==> src/rtl/histogram_sram_arbiter_pkg.sv <==
// Shared constants and helpers for the histogram SRAM arbiter: pixel/bin widths,
// enable levels, requester indices and the modulo-3 round-robin step.
package histogram_sram_arbiter_pkg;

    localparam int   PIXEL_BIT   = 8;
    localparam int   SRAM_DATA_W = 17;
    localparam int   NUM_REQ     = 3;
    localparam logic HIGH        = 1'b1;
    localparam logic LOW         = 1'b0;

    typedef enum logic [1:0] {
        REQ_HB  = 2'd0,
        REQ_HE  = 2'd1,
        REQ_OUT = 2'd2
    } req_idx_e;

    // (base + k) mod 3 for base, k in 0..2
    function automatic logic [1:0] rr_step(input logic [1:0] base, input logic [1:0] k);
        logic [2:0] s;
        s = {1'b0, base} + {1'b0, k};
        return (s >= 3'd3) ? 2'(s - 3'd3) : s[1:0];
    endfunction

endpackage

==> src/rtl/histogram_sram_arbiter_rr.sv <==
// Three-way round-robin arbiter with per-requester lock; grants and pointer
// freeze while stalled or in reset.
module rr_arbiter_3
    import histogram_sram_arbiter_pkg::*;
(
    input  logic       clk_i,
    input  logic       rstn_i,
    input  logic       stal_i,
    input  logic [2:0] req_i,
    input  logic [2:0] lock_i,
    output logic [2:0] gnt_o,
    output logic [1:0] gidx_o
);

    logic [1:0] r_ptr;
    logic       w_found;
    logic [1:0] w_idx;
    logic [1:0] w_cand;

    always_comb begin
        w_found = 1'b0;
        w_idx   = r_ptr;
        w_cand  = r_ptr;
        for (int k = 0; k < NUM_REQ; k++) begin
            w_cand = rr_step(r_ptr, 2'(k));
            if (!w_found && req_i[w_cand]) begin
                w_found = 1'b1;
                w_idx   = w_cand;
            end
        end
        if (!rstn_i || stal_i) w_found = 1'b0;
    end

    assign gnt_o  = w_found ? (3'b001 << w_idx) : 3'b000;
    assign gidx_o = w_idx;

    // A locked winner keeps the head of the search for the next cycle.
    always_ff @(posedge clk_i or negedge rstn_i) begin
        if (!rstn_i)
            r_ptr <= 2'd0;
        else if (w_found)
            r_ptr <= lock_i[w_idx] ? w_idx : rr_step(w_idx, 2'd1);
    end

endmodule

==> src/rtl/histogram_sram_arbiter.sv <==
// Shares the 256x17 histogram SRAM between builder, equalizer and readout with
// independent read/write round-robin, same-cycle forwarding and a global stall.
module histogram_sram_arbiter
    import histogram_sram_arbiter_pkg::*;
#(
    parameter int ADDR_W = PIXEL_BIT,
    parameter int DATA_W = SRAM_DATA_W
) (
    input  logic                      clk_i,
    input  logic                      rstn_i,
    input  logic                      stal_i,
    input  logic [NUM_REQ-1:0]        req_i,
    input  logic [NUM_REQ-1:0]        wr_i,
    input  logic [NUM_REQ-1:0]        lock_i,
    input  logic [NUM_REQ*ADDR_W-1:0] addr_i,
    input  logic [NUM_REQ*DATA_W-1:0] wdata_i,
    output logic [NUM_REQ-1:0]        gnt_o,
    output logic [NUM_REQ-1:0]        rvalid_o,
    output logic [DATA_W-1:0]         rdata_o,
    output logic                      busy_o,
    output logic                      sram_wr_n_o,
    output logic [ADDR_W-1:0]         sram_addr_w_o,
    output logic [DATA_W-1:0]         sram_data_w_o,
    output logic                      sram_rd_n_o,
    output logic [ADDR_W-1:0]         sram_addr_r_o,
    input  logic [DATA_W-1:0]         sram_data_r_i
);

    logic [ADDR_W-1:0]  w_addr  [NUM_REQ];
    logic [DATA_W-1:0]  w_wdata [NUM_REQ];
    logic [NUM_REQ-1:0] w_rgnt, w_wgnt;
    logic [1:0]         w_ridx, w_widx;
    logic               w_rd_go, w_wr_go, w_fwd;
    logic               w_cmd_rd_n, w_cmd_wr_n;
    logic [ADDR_W-1:0]  w_cmd_addr_r, w_cmd_addr_w;
    logic [DATA_W-1:0]  w_cmd_data_w;

    logic               r_last_rd_n, r_last_wr_n;
    logic [ADDR_W-1:0]  r_last_addr_r, r_last_addr_w;
    logic [DATA_W-1:0]  r_last_data_w;
    logic [NUM_REQ-1:0] r_s1_vld;
    logic               r_s1_fwd;
    logic [DATA_W-1:0]  r_s1_fdata;

    for (genvar n = 0; n < NUM_REQ; n++) begin : g_unpack
        assign w_addr[n]  = addr_i[n*ADDR_W +: ADDR_W];
        assign w_wdata[n] = wdata_i[n*DATA_W +: DATA_W];
    end

    rr_arbiter_3 u_rd_arb (
        .clk_i  (clk_i),
        .rstn_i (rstn_i),
        .stal_i (stal_i),
        .req_i  (req_i & ~wr_i),
        .lock_i (lock_i),
        .gnt_o  (w_rgnt),
        .gidx_o (w_ridx)
    );

    rr_arbiter_3 u_wr_arb (
        .clk_i  (clk_i),
        .rstn_i (rstn_i),
        .stal_i (stal_i),
        .req_i  (req_i & wr_i),
        .lock_i (lock_i),
        .gnt_o  (w_wgnt),
        .gidx_o (w_widx)
    );

    assign gnt_o   = w_rgnt | w_wgnt;
    assign w_rd_go = |w_rgnt;
    assign w_wr_go = |w_wgnt;

    assign w_cmd_rd_n   = w_rd_go ? LOW : HIGH;
    assign w_cmd_addr_r = w_rd_go ? w_addr[w_ridx]  : '0;
    assign w_cmd_wr_n   = w_wr_go ? LOW : HIGH;
    assign w_cmd_addr_w = w_wr_go ? w_addr[w_widx]  : '0;
    assign w_cmd_data_w = w_wr_go ? w_wdata[w_widx] : '0;

    // The SRAM returns pre-write data on a same-address collision.
    assign w_fwd = w_rd_go && w_wr_go && (w_cmd_addr_r == w_cmd_addr_w);

    assign sram_rd_n_o   = stal_i ? r_last_rd_n   : w_cmd_rd_n;
    assign sram_addr_r_o = stal_i ? r_last_addr_r : w_cmd_addr_r;
    assign sram_wr_n_o   = stal_i ? r_last_wr_n   : w_cmd_wr_n;
    assign sram_addr_w_o = stal_i ? r_last_addr_w : w_cmd_addr_w;
    assign sram_data_w_o = stal_i ? r_last_data_w : w_cmd_data_w;

    always_ff @(posedge clk_i or negedge rstn_i) begin
        if (!rstn_i) begin
            r_last_rd_n   <= HIGH;
            r_last_addr_r <= '0;
            r_last_wr_n   <= HIGH;
            r_last_addr_w <= '0;
            r_last_data_w <= '0;
        end else if (!stal_i) begin
            r_last_rd_n   <= w_cmd_rd_n;
            r_last_addr_r <= w_cmd_addr_r;
            r_last_wr_n   <= w_cmd_wr_n;
            r_last_addr_w <= w_cmd_addr_w;
            r_last_data_w <= w_cmd_data_w;
        end
    end

    // While stalled the read port re-issues the same address, so the SRAM
    // output in the first cycle after the stall still belongs to stage 1.
    always_ff @(posedge clk_i or negedge rstn_i) begin
        if (!rstn_i) begin
            r_s1_vld   <= '0;
            r_s1_fwd   <= 1'b0;
            r_s1_fdata <= '0;
            rvalid_o   <= '0;
            rdata_o    <= '0;
        end else if (!stal_i) begin
            r_s1_vld   <= w_rgnt;
            r_s1_fwd   <= w_fwd;
            r_s1_fdata <= w_fwd ? w_cmd_data_w : '0;
            rvalid_o   <= r_s1_vld;
            if (|r_s1_vld)
                rdata_o <= r_s1_fwd ? r_s1_fdata : sram_data_r_i;
        end
    end

    assign busy_o = w_rd_go | (|r_s1_vld) | (|rvalid_o);

endmodule

==> config.mk <==
export PLATFORM = ihp-sg13g2
export DESIGN_NAME = histogram_sram_arbiter
export DESIGN_NICKNAME = d
export VERILOG_FILES = /design/src/rtl/histogram_sram_arbiter_pkg.sv /design/src/rtl/histogram_sram_arbiter_rr.sv /design/src/rtl/histogram_sram_arbiter.sv
export SDC_FILE = /design/constraint.sdc
export NUM_CORES = 1
export LEC_CHECK = 0
export BUFFER_PORTS_ARGS = -buffer_cell sg13g2_buf_2
export CAP_MARGIN = 10
export CORE_UTILIZATION = 48
export CTS_BUF_LIST = sg13g2_buf_8
export CTS_CLUSTER_SIZE = 4
export DETAILED_ROUTE_END_ITERATION = 8
export GPL_TIMING_DRIVEN = 0
export PLACE_DENSITY = 0.8
export SLEW_MARGIN = 20
export SYNTH_ARGS = -nofsm -noshare
export SYNTH_HDL_FRONTEND = slang
export SYNTH_SLANG_ARGS = --single-unit
==> constraint.sdc <==
create_clock -name clk_i -period 1.7 [get_ports clk_i]
set_input_delay 0.085 -clock clk_i [delete_from_list [all_inputs] [get_ports clk_i]]
set_output_delay 0.085 -clock clk_i [all_outputs]
set_load 0.03 [all_outputs]
==> ihp-sg13g2_excerpts/config.mk <==
# From ihp-sg13g2/config.mk (excerpt)
# A value set with ?= is a default, which the design's own settings replace.
export DONT_USE_CELLS += \
sg13g2_lgcp_1 \
sg13g2_sighold \
sg13g2_slgcp_1 \
sg13g2_dfrbp_2
export CORE_MARGIN ?= 17.5
export PLACE_DENSITY ?= 0.65
export MIN_ROUTING_LAYER    ?= Metal2
export MAX_ROUTING_LAYER    ?= Metal5
==> ihp-sg13g2_excerpts/tech.lef <==
# From ihp-sg13g2/lef/sg13g2_tech.lef (excerpt)
LAYER Metal1
  TYPE ROUTING ;
  DIRECTION HORIZONTAL ;
  PITCH 0.42 ;
  WIDTH 0.16 ;
END Metal1
LAYER Metal2
  TYPE ROUTING ;
  DIRECTION VERTICAL ;
  PITCH 0.48 ;
  WIDTH 0.20 ;
END Metal2
LAYER Metal3
  TYPE ROUTING ;
  DIRECTION HORIZONTAL ;
  PITCH 0.42 ;
  WIDTH 0.20 ;
END Metal3
LAYER Metal4
  TYPE ROUTING ;
  DIRECTION VERTICAL ;
  PITCH 0.48 ;
  WIDTH 0.20 ;
END Metal4
LAYER Metal5
  TYPE ROUTING ;
  DIRECTION HORIZONTAL ;
  PITCH 0.42 ;
  WIDTH 0.20 ;
END Metal5
# From ihp-sg13g2/lef/sg13g2_stdcell.lef (excerpt)
SITE CoreSite
  CLASS CORE ;
  SIZE 0.48 BY 3.78 ;
END CoreSite
==> ihp-sg13g2_excerpts/setRC.tcl <==
# From ihp-sg13g2/setRC.tcl (excerpt)
# Resistance in kohm and capacitance in pF, per um of wire. Final timing uses extracted values instead.
set_layer_rc -layer Metal2 -resistance 2.53519E-03 -capacitance 1.69121E-04
set_layer_rc -layer Metal3 -resistance 1.54329E-03 -capacitance 1.82832E-04
set_layer_rc -layer Metal4 -resistance 6.31424E-04 -capacitance 1.66454E-04
set_layer_rc -layer Metal5 -resistance 6.84051E-04 -capacitance 8.57431E-05
set_wire_rc -signal -resistance 2.07259E-03 -capacitance 1.73072E-04
set_wire_rc -clock -resistance 2.48603E-03 -capacitance 1.44812E-04
==> ihp-sg13g2_excerpts/cells.lib <==
/* Parts of the Liberty data used for synthesis and timing (excerpt, values as in the source). It
   holds, for a selection of cell families, the type with the most total area after synthesis. Some
   cells of the worst setup path after synthesis are included. Some of that path's arcs have their
   delay table, in full. Where several tables fit an arc's edges, the slowest sets its delay; tables
   that set no delay on this path are left out. Further tables are examples, with their first few
   index points only. Other cells, attributes and tables are omitted. */
/* ihp-sg13g2/lib/sg13g2_stdcell_typ_1p20V_25C.lib */
library (sg13g2_stdcell_typ_1p20V_25C) {
  delay_model : table_lookup;
  capacitive_load_unit (1,pf);
  leakage_power_unit : "1pW";
  time_unit : "1ns";
  voltage_unit : "1V";
  nom_temperature : 25;
  nom_voltage : 1.2;
  operating_conditions (sg13g2_stdcell_typ_1p20V_25C) {
    process : 1;
    temperature : 25;
    voltage : 1.2;
  }
  lu_table_template (TIMING_DELAY_7x7ds1) {
    variable_1 : input_net_transition;
    variable_2 : total_output_net_capacitance;
  }
  power_lut_template (passive_POWER_7x1ds1) {
    variable_1 : input_transition_time;
  }
  cell (sg13g2_a221oi_1) {
    area : 14.5152;
    cell_leakage_power : 157.856;
    pin (Y) {
      direction : "output";
      function : "!((A1*A2)+(B1*B2)+C1)";
      max_capacitance : 0.3;
      timing () {
        related_pin : "A2";
        timing_sense : negative_unate;
        timing_type : combinational;
        when : "(A1 * B1 * !B2 * !C1)";
        cell_rise (TIMING_DELAY_7x7ds1) {
          index_1 ("0.0186, 0.0966, 0.174, 0.3294, 0.6408, 1.263, 2.5074");
          index_2 ("0.001, 0.0234, 0.039, 0.0648, 0.108, 0.18, 0.3");
          values ( \
            "0.118621, 0.318279, 0.455509, 0.682144, 1.06126, 1.69295, 2.74547", \
            "0.148888, 0.349803, 0.48724, 0.714417, 1.09371, 1.72585, 2.77782", \
            "0.16945, 0.373222, 0.510878, 0.738071, 1.11769, 1.74922, 2.80309", \
            "0.200227, 0.415539, 0.554807, 0.782205, 1.16219, 1.79458, 2.84683", \
            "0.241427, 0.486626, 0.633852, 0.867223, 1.24912, 1.88153, 2.93511", \
            "0.2868, 0.592015, 0.759565, 1.01333, 1.41199, 2.05194, 3.10514", \
            "0.339234, 0.742133, 0.949066, 1.24206, 1.68704, 2.36914, 3.44898" \
          );
        }
      }
    }
    pin (A1) {
      direction : "input";
      capacitance : 0.00296655;
      rise_capacitance : 0.00294125;
      fall_capacitance : 0.00299185;
    }
    pin (A2) {
      direction : "input";
      capacitance : 0.00300247;
      rise_capacitance : 0.00305076;
      fall_capacitance : 0.00295419;
    }
    pin (B1) {
      direction : "input";
      capacitance : 0.00292453;
      rise_capacitance : 0.00291621;
      fall_capacitance : 0.00293285;
    }
    pin (B2) {
      direction : "input";
      capacitance : 0.00302059;
      rise_capacitance : 0.00308525;
      fall_capacitance : 0.00295594;
    }
    pin (C1) {
      direction : "input";
      capacitance : 0.0028559;
      rise_capacitance : 0.00293337;
      fall_capacitance : 0.00277843;
    }
  }
  cell (sg13g2_dfrbpq_1) {
    area : 48.9888;
    cell_leakage_power : 510.516;
    pin (Q) {
      direction : "output";
      function : "IQ";
      max_capacitance : 0.3;
    }
    pin (CLK) {
      direction : "input";
      capacitance : 0.00276968;
      rise_capacitance : 0.00296935;
      fall_capacitance : 0.00253673;
      internal_power () {
        rise_power (passive_POWER_7x1ds1) {
          index_1 ("0.0186, 0.0966");
          values ( \
            "0.0110468, 0.0106605" \
          );
        }
      }
    }
    pin (D) {
      direction : "input";
      capacitance : 0.00141962;
      rise_capacitance : 0.00140953;
      fall_capacitance : 0.00142972;
    }
    pin (RESET_B) {
      direction : "input";
      capacitance : 0.00508666;
      rise_capacitance : 0.00509659;
      fall_capacitance : 0.00507838;
    }
    ff (IQ,IQN) {
      clear : "RESET_B'";
      clocked_on : "CLK";
      next_state : "D";
    }
  }
  cell (sg13g2_nand2_1) {
    area : 7.2576;
    cell_leakage_power : 81.2456;
    pin (Y) {
      direction : "output";
      function : "!(A*B)";
      max_capacitance : 0.3;
    }
    pin (A) {
      direction : "input";
      capacitance : 0.00288593;
      rise_capacitance : 0.00292764;
      fall_capacitance : 0.00284422;
    }
    pin (B) {
      direction : "input";
      capacitance : 0.00297812;
      rise_capacitance : 0.00309603;
      fall_capacitance : 0.0028602;
    }
  }
  cell (sg13g2_o21ai_1) {
    area : 9.072;
    cell_leakage_power : 126.64;
    pin (Y) {
      direction : "output";
      function : "!((A1+A2)*B1)";
      max_capacitance : 0.3;
    }
    pin (A1) {
      direction : "input";
      capacitance : 0.00337155;
      rise_capacitance : 0.00346418;
      fall_capacitance : 0.00327892;
    }
    pin (A2) {
      direction : "input";
      capacitance : 0.0033406;
      rise_capacitance : 0.00352754;
      fall_capacitance : 0.00315366;
    }
    pin (B1) {
      direction : "input";
      capacitance : 0.00320963;
      rise_capacitance : 0.00329962;
      fall_capacitance : 0.00311964;
    }
  }
  cell (sg13g2_or4_1) {
    area : 14.5152;
    pin (X) {
      direction : "output";
      function : "(A+B+C+D)";
      max_capacitance : 0.3;
      timing () {
        related_pin : "B";
        timing_sense : positive_unate;
        timing_type : combinational;
        cell_fall (TIMING_DELAY_7x7ds1) {
          index_1 ("0.0186, 0.0966, 0.174, 0.3294, 0.6408, 1.263, 2.5074");
          index_2 ("0.001, 0.0234, 0.039, 0.0648, 0.108, 0.18, 0.3");
          values ( \
            "0.181325, 0.268258, 0.309495, 0.371542, 0.469797, 0.630878, 0.897487", \
            "0.207851, 0.294941, 0.336359, 0.39829, 0.496781, 0.65741, 0.924235", \
            "0.227657, 0.315357, 0.35701, 0.419156, 0.517663, 0.678368, 0.945088", \
            "0.258387, 0.349032, 0.391333, 0.45422, 0.553224, 0.714335, 0.981001", \
            "0.302247, 0.398725, 0.442148, 0.507058, 0.606433, 0.768389, 1.03559", \
            "0.357029, 0.466293, 0.512459, 0.57855, 0.680087, 0.842298, 1.10993", \
            "0.432133, 0.563084, 0.615348, 0.686853, 0.790873, 0.955316, 1.22272" \
          );
        }
      }
    }
    pin (A) {
      direction : "input";
      capacitance : 0.00258785;
      rise_capacitance : 0.00260102;
      fall_capacitance : 0.00257468;
    }
    pin (B) {
      direction : "input";
      capacitance : 0.00249715;
      rise_capacitance : 0.00253225;
      fall_capacitance : 0.00246206;
    }
    pin (C) {
      direction : "input";
      capacitance : 0.00246439;
      rise_capacitance : 0.00251537;
      fall_capacitance : 0.00241342;
    }
    pin (D) {
      direction : "input";
      capacitance : 0.00238229;
      rise_capacitance : 0.00248657;
      fall_capacitance : 0.00227801;
    }
  }
}
# After elaboration in Yosys (flattened, before gate mapping)
# Index checks and enable logic that the tools add are counted.
word_totals:
  input_bits: 104
  ff_bits: 80
  out_inout_bits: 59
op_classes:
  shifts: 2
  order_cmp: 18
  reduce_logical: 17
  n_bitwise: 9
  eq_ne: 1
  muxes: 63
  n_addsub: 14
op_table:
  columns: ["op", "count"]
  rows:
  - ["$mux W17", 6]
  - ["$mux W8", 8]
  - ["$bmux W17 S2", 1]
  - ["$bmux W8 S2", 2]
  - ["$mux W2", 16]
  - ["$lt A2 B3 Y1 const B", 8]
  - ["$mux W1", 20]
  - ["$ge A3 B2 Y1 const B", 6]
  - ["$bmux W1 S2", 8]
  - ["$sub A2 B2 Y2 const B", 8]
  - ["$add A2 B1 Y3 const B", 4]
  - ["$reduce_or A3 Y1", 4]
  - ["$eq A8 B8 Y1", 1]
  - ["$add A2 B2 Y3 const B", 2]
  - ["$and A3 B3 Y3", 2]
  - ["$ge A3 B3 Y1 const B", 2]
  - ["$logic_and A1 B1 Y1", 6]
  - ["$mux W3", 2]
  - ["$not A2 Y3", 2]
  - ["$shl A1 B2 Y3 const A", 2]
  - ["$logic_not A1 Y1", 5]
  - ["$ge A2 B2 Y1 const B", 2]
  - ["$not A3 Y3", 1]
  - ["$or A3 B3 Y3", 1]
  - ["4 further kinds", 5]

# Longest topological paths before layout
logic_depth:
  ltp_word: 19
  depth_mapped: 14

# Hierarchy
# A second synthesis with hierarchy kept.
hier_totals:
  cells_unflattened: 522
  area_unflattened_um2: 8406.7
modules_own_cells:
  columns: ["mod", "cells_per_inst", "area_per_inst_um2", "instances", "seq_area_each_um2"]
  rows:
  - ["histogram_sram_arbiter", 430, 7398.0, 1, 3723.1]
  - ["rr_arbiter_3", 46, 504.3, 2, 98.0]

# Worst setup path before layout
# No wires, ideal clock.
synth_timing:
  path_type: "register to register"
  start: "register u_rd_arb.r_ptr[1]"
  end: "register r_s1_fdata[11]"
  stages_incl_launch_ff: 13
  path_buffers: 4
  arrival_ps: 1584
  period_less_slack_ps: 1712
  setup_ps: 128
  slack_ps: -12
  cell_sequence: "dfrbpq_1 -> buf_16 -> nand3b_1 -> or2_1 -> and4_1 -> buf_4 -> a221oi_1 -> xnor2_1 -> nand4_1 -> or4_1 -> buf_8 -> buf_16 -> o21ai_1"
synth_via:
  elab_chain_cells: 19
  elab_cells_between_ends: 40
synth_rtl:
  columns: ["element", "line_no", "rtl"]
  rows:
  - ["start: declaration", "histogram_sram_arbiter_rr.sv:15", "logic [1:0] r_ptr;"]
  - ["start signal: assignment", "histogram_sram_arbiter_rr.sv:42", "r_ptr <= lock_i[w_idx] ? w_idx : rr_step(w_idx, 2'd1);"]
  - ["parallel branches: the longest is 17 deep, another holds $add A2 B1 Y3", null, null]
  - ["$logic_and A1 B1 Y1 (*)", "histogram_sram_arbiter.sv:81", "assign w_fwd = w_rd_go && w_wr_go && (w_cmd_addr_r == w_cmd_addr_w);"]
  - ["$mux W17 (*)", "histogram_sram_arbiter.sv:117", "r_s1_fdata <= w_fwd ? w_cmd_data_w : '0;"]
  - ["end signal: assignment", "histogram_sram_arbiter.sv:117", null]
  - ["end: declaration", "histogram_sram_arbiter.sv:43", "logic [DATA_W-1:0] r_s1_fdata;"]
# Mark *: on every way between the ends. The select of a mux whose other input is x is not followed.
# A chain may end at the register's enable or synchronous reset.

# Worst setup path in the final report
layout_timing:
  start: "input wr_i[2]"
  end: "register r_s1_fdata[11]"
layout_via:
  elab_chain_cells: 19
  elab_cells_between_ends: 61
layout_rtl:
  columns: ["element", "line_no", "rtl"]
  rows:
  - ["start: declaration", "histogram_sram_arbiter.sv:13", "input logic [NUM_REQ-1:0] wr_i,"]
  - ["$not A3 Y3", "histogram_sram_arbiter.sv:54", ".req_i (req_i & ~wr_i),"]
  - ["$and A3 B3 Y3", "histogram_sram_arbiter.sv:54", null]
  - ["$bmux W1 S2", "histogram_sram_arbiter_rr.sv:26", "if (!w_found && req_i[w_cand]) begin"]
  - ["$mux W1 (not written as such)", "histogram_sram_arbiter_rr.sv:26", null]
  - ["$mux W1", "histogram_sram_arbiter_rr.sv:26", null]
  - ["$logic_not A1 Y1", "histogram_sram_arbiter_rr.sv:26", null]
  - ["$logic_and A1 B1 Y1", "histogram_sram_arbiter_rr.sv:26", null]
  - ["$mux W1", "histogram_sram_arbiter_rr.sv:26", null]
  - ["[2 not listed]", null, null]
  - ["$mux W2", "histogram_sram_arbiter_rr.sv:26", null]
  - ["$not A2 Y3 (not written as such)", "histogram_sram_arbiter.sv:75", "assign w_cmd_addr_r = w_rd_go ? w_addr[w_ridx] : '0;"]
  - ["$bmux W8 S2", "histogram_sram_arbiter.sv:75", null]
  - ["$mux W8 (not written as such) (2 in series)", "histogram_sram_arbiter.sv:75", null]
  - ["$mux W8", "histogram_sram_arbiter.sv:75", null]
  - ["$eq A8 B8 Y1", "histogram_sram_arbiter.sv:81", null]
  - ["$logic_and A1 B1 Y1", "histogram_sram_arbiter.sv:81", null]
  - ["$mux W17 (*)", "histogram_sram_arbiter.sv:117", null]
# Every way passes the cells marked *; elsewhere a longest branch is shown, timed or not. The select of a mux whose other input is x is not followed.

# Use of the excerpt's cells after synthesis
synth_cells_by_type:
  columns: ["lib_cell", "count", "total_area_um2"]
  rows:
  - ["dfrbpq_1", 80, 3919.1]
  - ["nand2_1", 95, 689.5]
  - ["a221oi_1", 36, 522.5]
  - ["o21ai_1", 29, 263.1]
  - ["or4_1", 1, 14.5]
  - ["types not in the excerpt (29)", 263, 2654.3]
  - ["all cells", 504, 8063.0]

# Worst setup path after synthesis, arc by arc
# No wires, ideal clock.
synth_path_start:
  path_type: "register to register"
  launch_clk_at_ns: 0.0000
synth_arcs:
  columns: ["lib_cell", "pins", "edges", "input_transition_ns", "fanout", "load_cap_pF", "cell_delay_ns"]
  rows:
  - ["dfrbpq_1", "CLK->Q", "rise->rise", 0.0000, 1, 0.0173, 0.1948]
  - ["buf_16", "A->X", "rise->rise", 0.0798, 10, 0.0310, 0.0916]
  - ["nand3b_1", "B->Y", "rise->fall", 0.0245, 3, 0.0083, 0.1027]
  - ["or2_1", "B->X", "fall->fall", 0.0950, 1, 0.0024, 0.1216]
  - ["and4_1", "C->X", "fall->fall", 0.0278, 1, 0.0036, 0.0842]
  - ["buf_4", "A->X", "fall->fall", 0.0263, 10, 0.0280, 0.0849]
  - ["a221oi_1", "A2->Y", "fall->rise", 0.0362, 2, 0.0086, 0.1931]
  - ["xnor2_1", "A->Y", "rise->rise", 0.1754, 1, 0.0031, 0.1320]
  - ["nand4_1", "D->Y", "rise->fall", 0.0812, 1, 0.0025, 0.1155]
  - ["or4_1", "B->X", "fall->fall", 0.0725, 1, 0.0084, 0.2285]
  - ["buf_8", "A->X", "fall->fall", 0.0594, 9, 0.0420, 0.0971]
  - ["buf_16", "A->X", "fall->fall", 0.0324, 10, 0.0312, 0.0751]
  - ["o21ai_1", "A2->Y", "fall->rise", 0.0223, 1, 0.0014, 0.0628]
synth_path_end:
  arrival_ns: 1.5838
  required_time_ns: 1.5722
  slack_ns: -0.0116

==> results.yml <==
setup_path:
  path_max_fanout: 8
  r2r_cells: 15
  cp_slowest_stage_delay_ns: 0.26
  reg2reg_slack_ns: -0.46
  end_kind: "flip-flop"
  path_class: "in2reg"
  worstReg2RegEnd: "r_s1_fdata[11]$_DFFE_PN0N_"
  crit_chain: "buf_2 > buf_4 > buf_1 > a22oi_1 > nand2b_1 > and3_1 > buf_8 > a221oi_1 > buf_1 > xnor2_1 > nand4_1 > or4_1 > buf_8 > buf_16 > buf_16 > buf_16 > o21ai_1"
  slowest_stage: "or4_1"
  crit_top_cell: "buf_16"
  path_delay_family: "buffers and inverters"
  cp.arrival_ns: 2.28
  regToRegStartpoint: "u_wr_arb.r_ptr[0]$_DFFE_PN0P_"
  startpoint_type: "input port"
  cp.required_ns: 1.79
  cp_num_buf_inv: 9
layout:
  finalNetCount: 973
  syn_to_final_growth_pct: 51.9
  antenna_cells: 0
  drive_gt1_frac: 0.303
grt:
  globalRoute.totalOverflow: 0
  gr-usage-all-layers: 0.124
  antenna_found_initial: 0
  grt_pass1_wl_mm: 37.3
  first_global_vias: 5254
  grt_max_degree: 17
power_and_ir_drop:
  seqPwrFrac: 0.530
  power_density_nw_per_um2: 457
  p_comb_frac: 0.252
  ir_worst_vdd_mv: 11.1
  cellLeakagePower_nw: 362
  power_frac_clock: 0.218
  swShare: 0.243
  intPower_mw: 4.24
  p_sw_mw: 1.36
die:
  die_h_um: 165
  die-area_um2: 27100
  tap_cells: 0
  start_util: 0.501
  die_x_um: 165
  num_rows: 33
  core_um2: 16100
  io_pins: 163
logic_synthesis:
  ys_seq_area_frac: 0.486
  synth_top_area_frac: 0.486
  synth_cell_types: 34
  synth-seq-cells: 80
  syn_area_um2: 8060
  yosys.area.top_type: "dfrbpq_1"
  synthTopCellsByArea: "dfrbpq_1, nand2_1, a221oi_1"
  synthFlopType: "dfrbpq_1"
  synthCells: 504
  synth.net_count: 608
  syn_area_per_cell_um2: 16.0
  synth_warnings: 1
sta:
  setup_slack_ns: -0.482
  tns_ns: -10.79
  rsz0062_at_grt: "yes"
  hold_viol: 0
  fanout_violations: 1
  layout_min_cycle_time_ns: 2.18
  relSlewSlack: 0.891
  max_freq_mhz: 458
  worst_slew_pin_slew_ns: 0.274
  drv_slew: 0
  finalCritPeriodShare: 1.28
  setup_viol: 39
  skew_ns: 0.00451
clock_tree:
  numCtsBuffers: 17
  holdBufCountCts: 0
  clkTransAtPathRegs_ns: 0.03
  htree_levels: 4
  clk_path_buf_depth: 2
  clkLatencyLatePin_ns: 0.23
  tritoncts: "built"
  cts_sinks: 80
  root_buffer: "buf_8"
routing:
  dr_wl_metal3_mm: 11.0
  drc: 0
  finalWirelength_mm: 27.1
  highest_layer: "Metal5"
  dr.pass1.iters: 4
  via_per_inst: 6.43
  via_count: 5579
  route.metal4.wl_mm: 2.85
  first_iter_violations: 458
  detail-route-antenna-nets: 0
  wl_metal2_mm: 13.3
  post_drt_wl_per_cell_um: 31.3
placed_design:
  io_buffers: 155
  gp_congestion: 0.581
  dp_hpwl_mm: 18.0
  pre_cts_ws_ns: -1.25
job:
  maxCapViolCount: 0
status:
  status: "finished, violations left"
  violations: "max-fanout violations, negative setup slack"
hold_path:
  hold_path_end: "u_rd_arb.r_ptr[1]$_DFFE_PN0P_"
  whs_path_depth: 3
  hp-class: "in2reg"
  hp-start: "lock_i[2]"
area by class of cell:
| type | instances | area, um2 |
|---|---|---|
| Sequential cell | 80 | 3930 |
| Buffer | 35 | 608 |
| Timing Repair Buffer | 352 | 3610 |
| Inverter | 11 | 59.9 |
| Clock buffer | 17 | 401 |
| Fill cell | 666 | 3860 |
| Multi-Input combinational cell | 372 | 3650 |
worst reg2reg max path: cells and delay by family, from the launching register on:
kind | cells | stage delay, ns
simple gates | 5 | 0.79
buf+inv | 7 | 0.62
compound gates | 2 | 0.33
flops | 1 | 0.19
xor+xnor | 1 | 0.10
repair_timing:
action | CTS | global route
gates cloned | 0 | 0
resized for setup | 89 | 65
setup buffers | 125 | 70
pin swaps | 34 | 47
endpoints found under the setup margin | 65 | 51
cell families (layout without fill, tap and decap cells):
family	after synthesis	in the layout	share of synthesized area
AO/OA/AOI/OAI	125	125	0.172
XOR/XNOR	7	7	0.0126
buffers and inverters	52	415	0.0738
flip-flops	80	80	0.486
multiplexers	4	4	0.00900
AND/OR/NAND/NOR	236	236	0.247
sequential cells by signal, summed over array words and instances, names as in the netlist, 2 cells and up:
| name | flops |
|---|---|
| r_last_addr_w | 8 |
| r_s1_vld | 3 |
| u_wr_arb.r_ptr | 2 |
| u_rd_arb.r_ptr | 2 |
| r_s1_fdata | 17 |
| r_last_addr_r | 8 |
| rdata_o | 17 |
| rvalid_o | 3 |
| r_last_data_w | 17 |
layout by cell type, fill, tap and decap left out, types with 12 or more instances in the layout:
| cell | count |
|---|---|
| nand2_2 | 13 |
| a221oi_1 | 36 |
| buf_1 | 175 |
| buf_16 | 14 |
| buf_2 | 152 |
| nor2b_1 | 19 |
| nand3_1 | 12 |
| a21oi_1 | 42 |
| nand2_1 | 83 |
| dfrbpq_1 | 76 |
| nor3_1 | 13 |
| nor2_1 | 28 |
| buf_4 | 17 |
| o21ai_1 | 29 |
| and2_1 | 23 |
| buf_8 | 46 |
power by group through the flow:
stage	clock, mW	sequential (mW)	combinational [mW]
2_1_floorplan	0	3.10	0.538
3_3_place_gp	0	2.97	1.06
3_5_place_dp	0	2.97	1.11
4_1_cts	1.21	2.96	1.27
5_1_grt	1.30	2.99	1.51
6_report	1.22	2.97	1.41
through the flow:
| step | power, mW | instance area [um2] | util | std cells | hold slack (ns) |
|---|---|---|---|---|---|
| floorplan | 3.63 | 8060 | - | 504 | 0.182 |
| CTS | 5.43 | 11400 | 0.710 | 824 | 0.0775 |
| detailed placement | 4.09 | 9800 | 0.608 | 704 | 0.285 |
| finish | 5.60 | 12200 | 0.761 | 867 | 0.0834 |
| global placement | 4.02 | 9470 | 0.588 | 659 | 0.281 |
| global route | 5.79 | 12200 | 0.761 | 867 | 0.0746 |
Yosys cell counts, types with 4 or more instances:
cell type,number
nand2_1,95
dfrbpq_1,80
a21oi_1,43
a221oi_1,36
nor2_1,29
o21ai_1,29
and2_1,23
nor2b_1,23
buf_1,21
nor3_1,17
nand3_1,12
inv_1,11
a21o_1,10
buf_4,9
nand2b_1,9
or2_1,7
a22oi_1,5
buf_2,5
nand4_1,5
xnor2_1,5
mux2_1,4
nand3b_1,4
worst max-delay path by stage:
| stage | to | cells past startpoint | start |
|---|---|---|---|
| after floorplan | r_s1_fdata[11]$_DFFE_PN0N_ | 12 | u_rd_arb.r_ptr[1]$_DFFE_PN0P_ |
| after global placement | r_s1_fdata[10]$_DFFE_PN0N_ | 13 | rstn_i |
| after detailed placement | r_s1_fdata[16]$_DFFE_PN0N_ | 17 | rstn_i |
| after CTS | r_s1_fdata[16]$_DFFE_PN0N_ | 15 | u_rd_arb.r_ptr[0]$_DFFE_PN0P_ |
| after global routing | r_s1_fdata[5]$_DFFE_PN0N_ | 16 | wr_i[2] |
| final | r_s1_fdata[11]$_DFFE_PN0N_ | 17 | wr_i[2] |
per-layer routing:
metal   up-vias  GRT usage
Metal5        -          0
Metal4        8     0.0123
Metal3      408      0.180
Metal2     2615      0.319
Metal1     2548          -
Note: power is estimated with default switching activity, not from simulation.
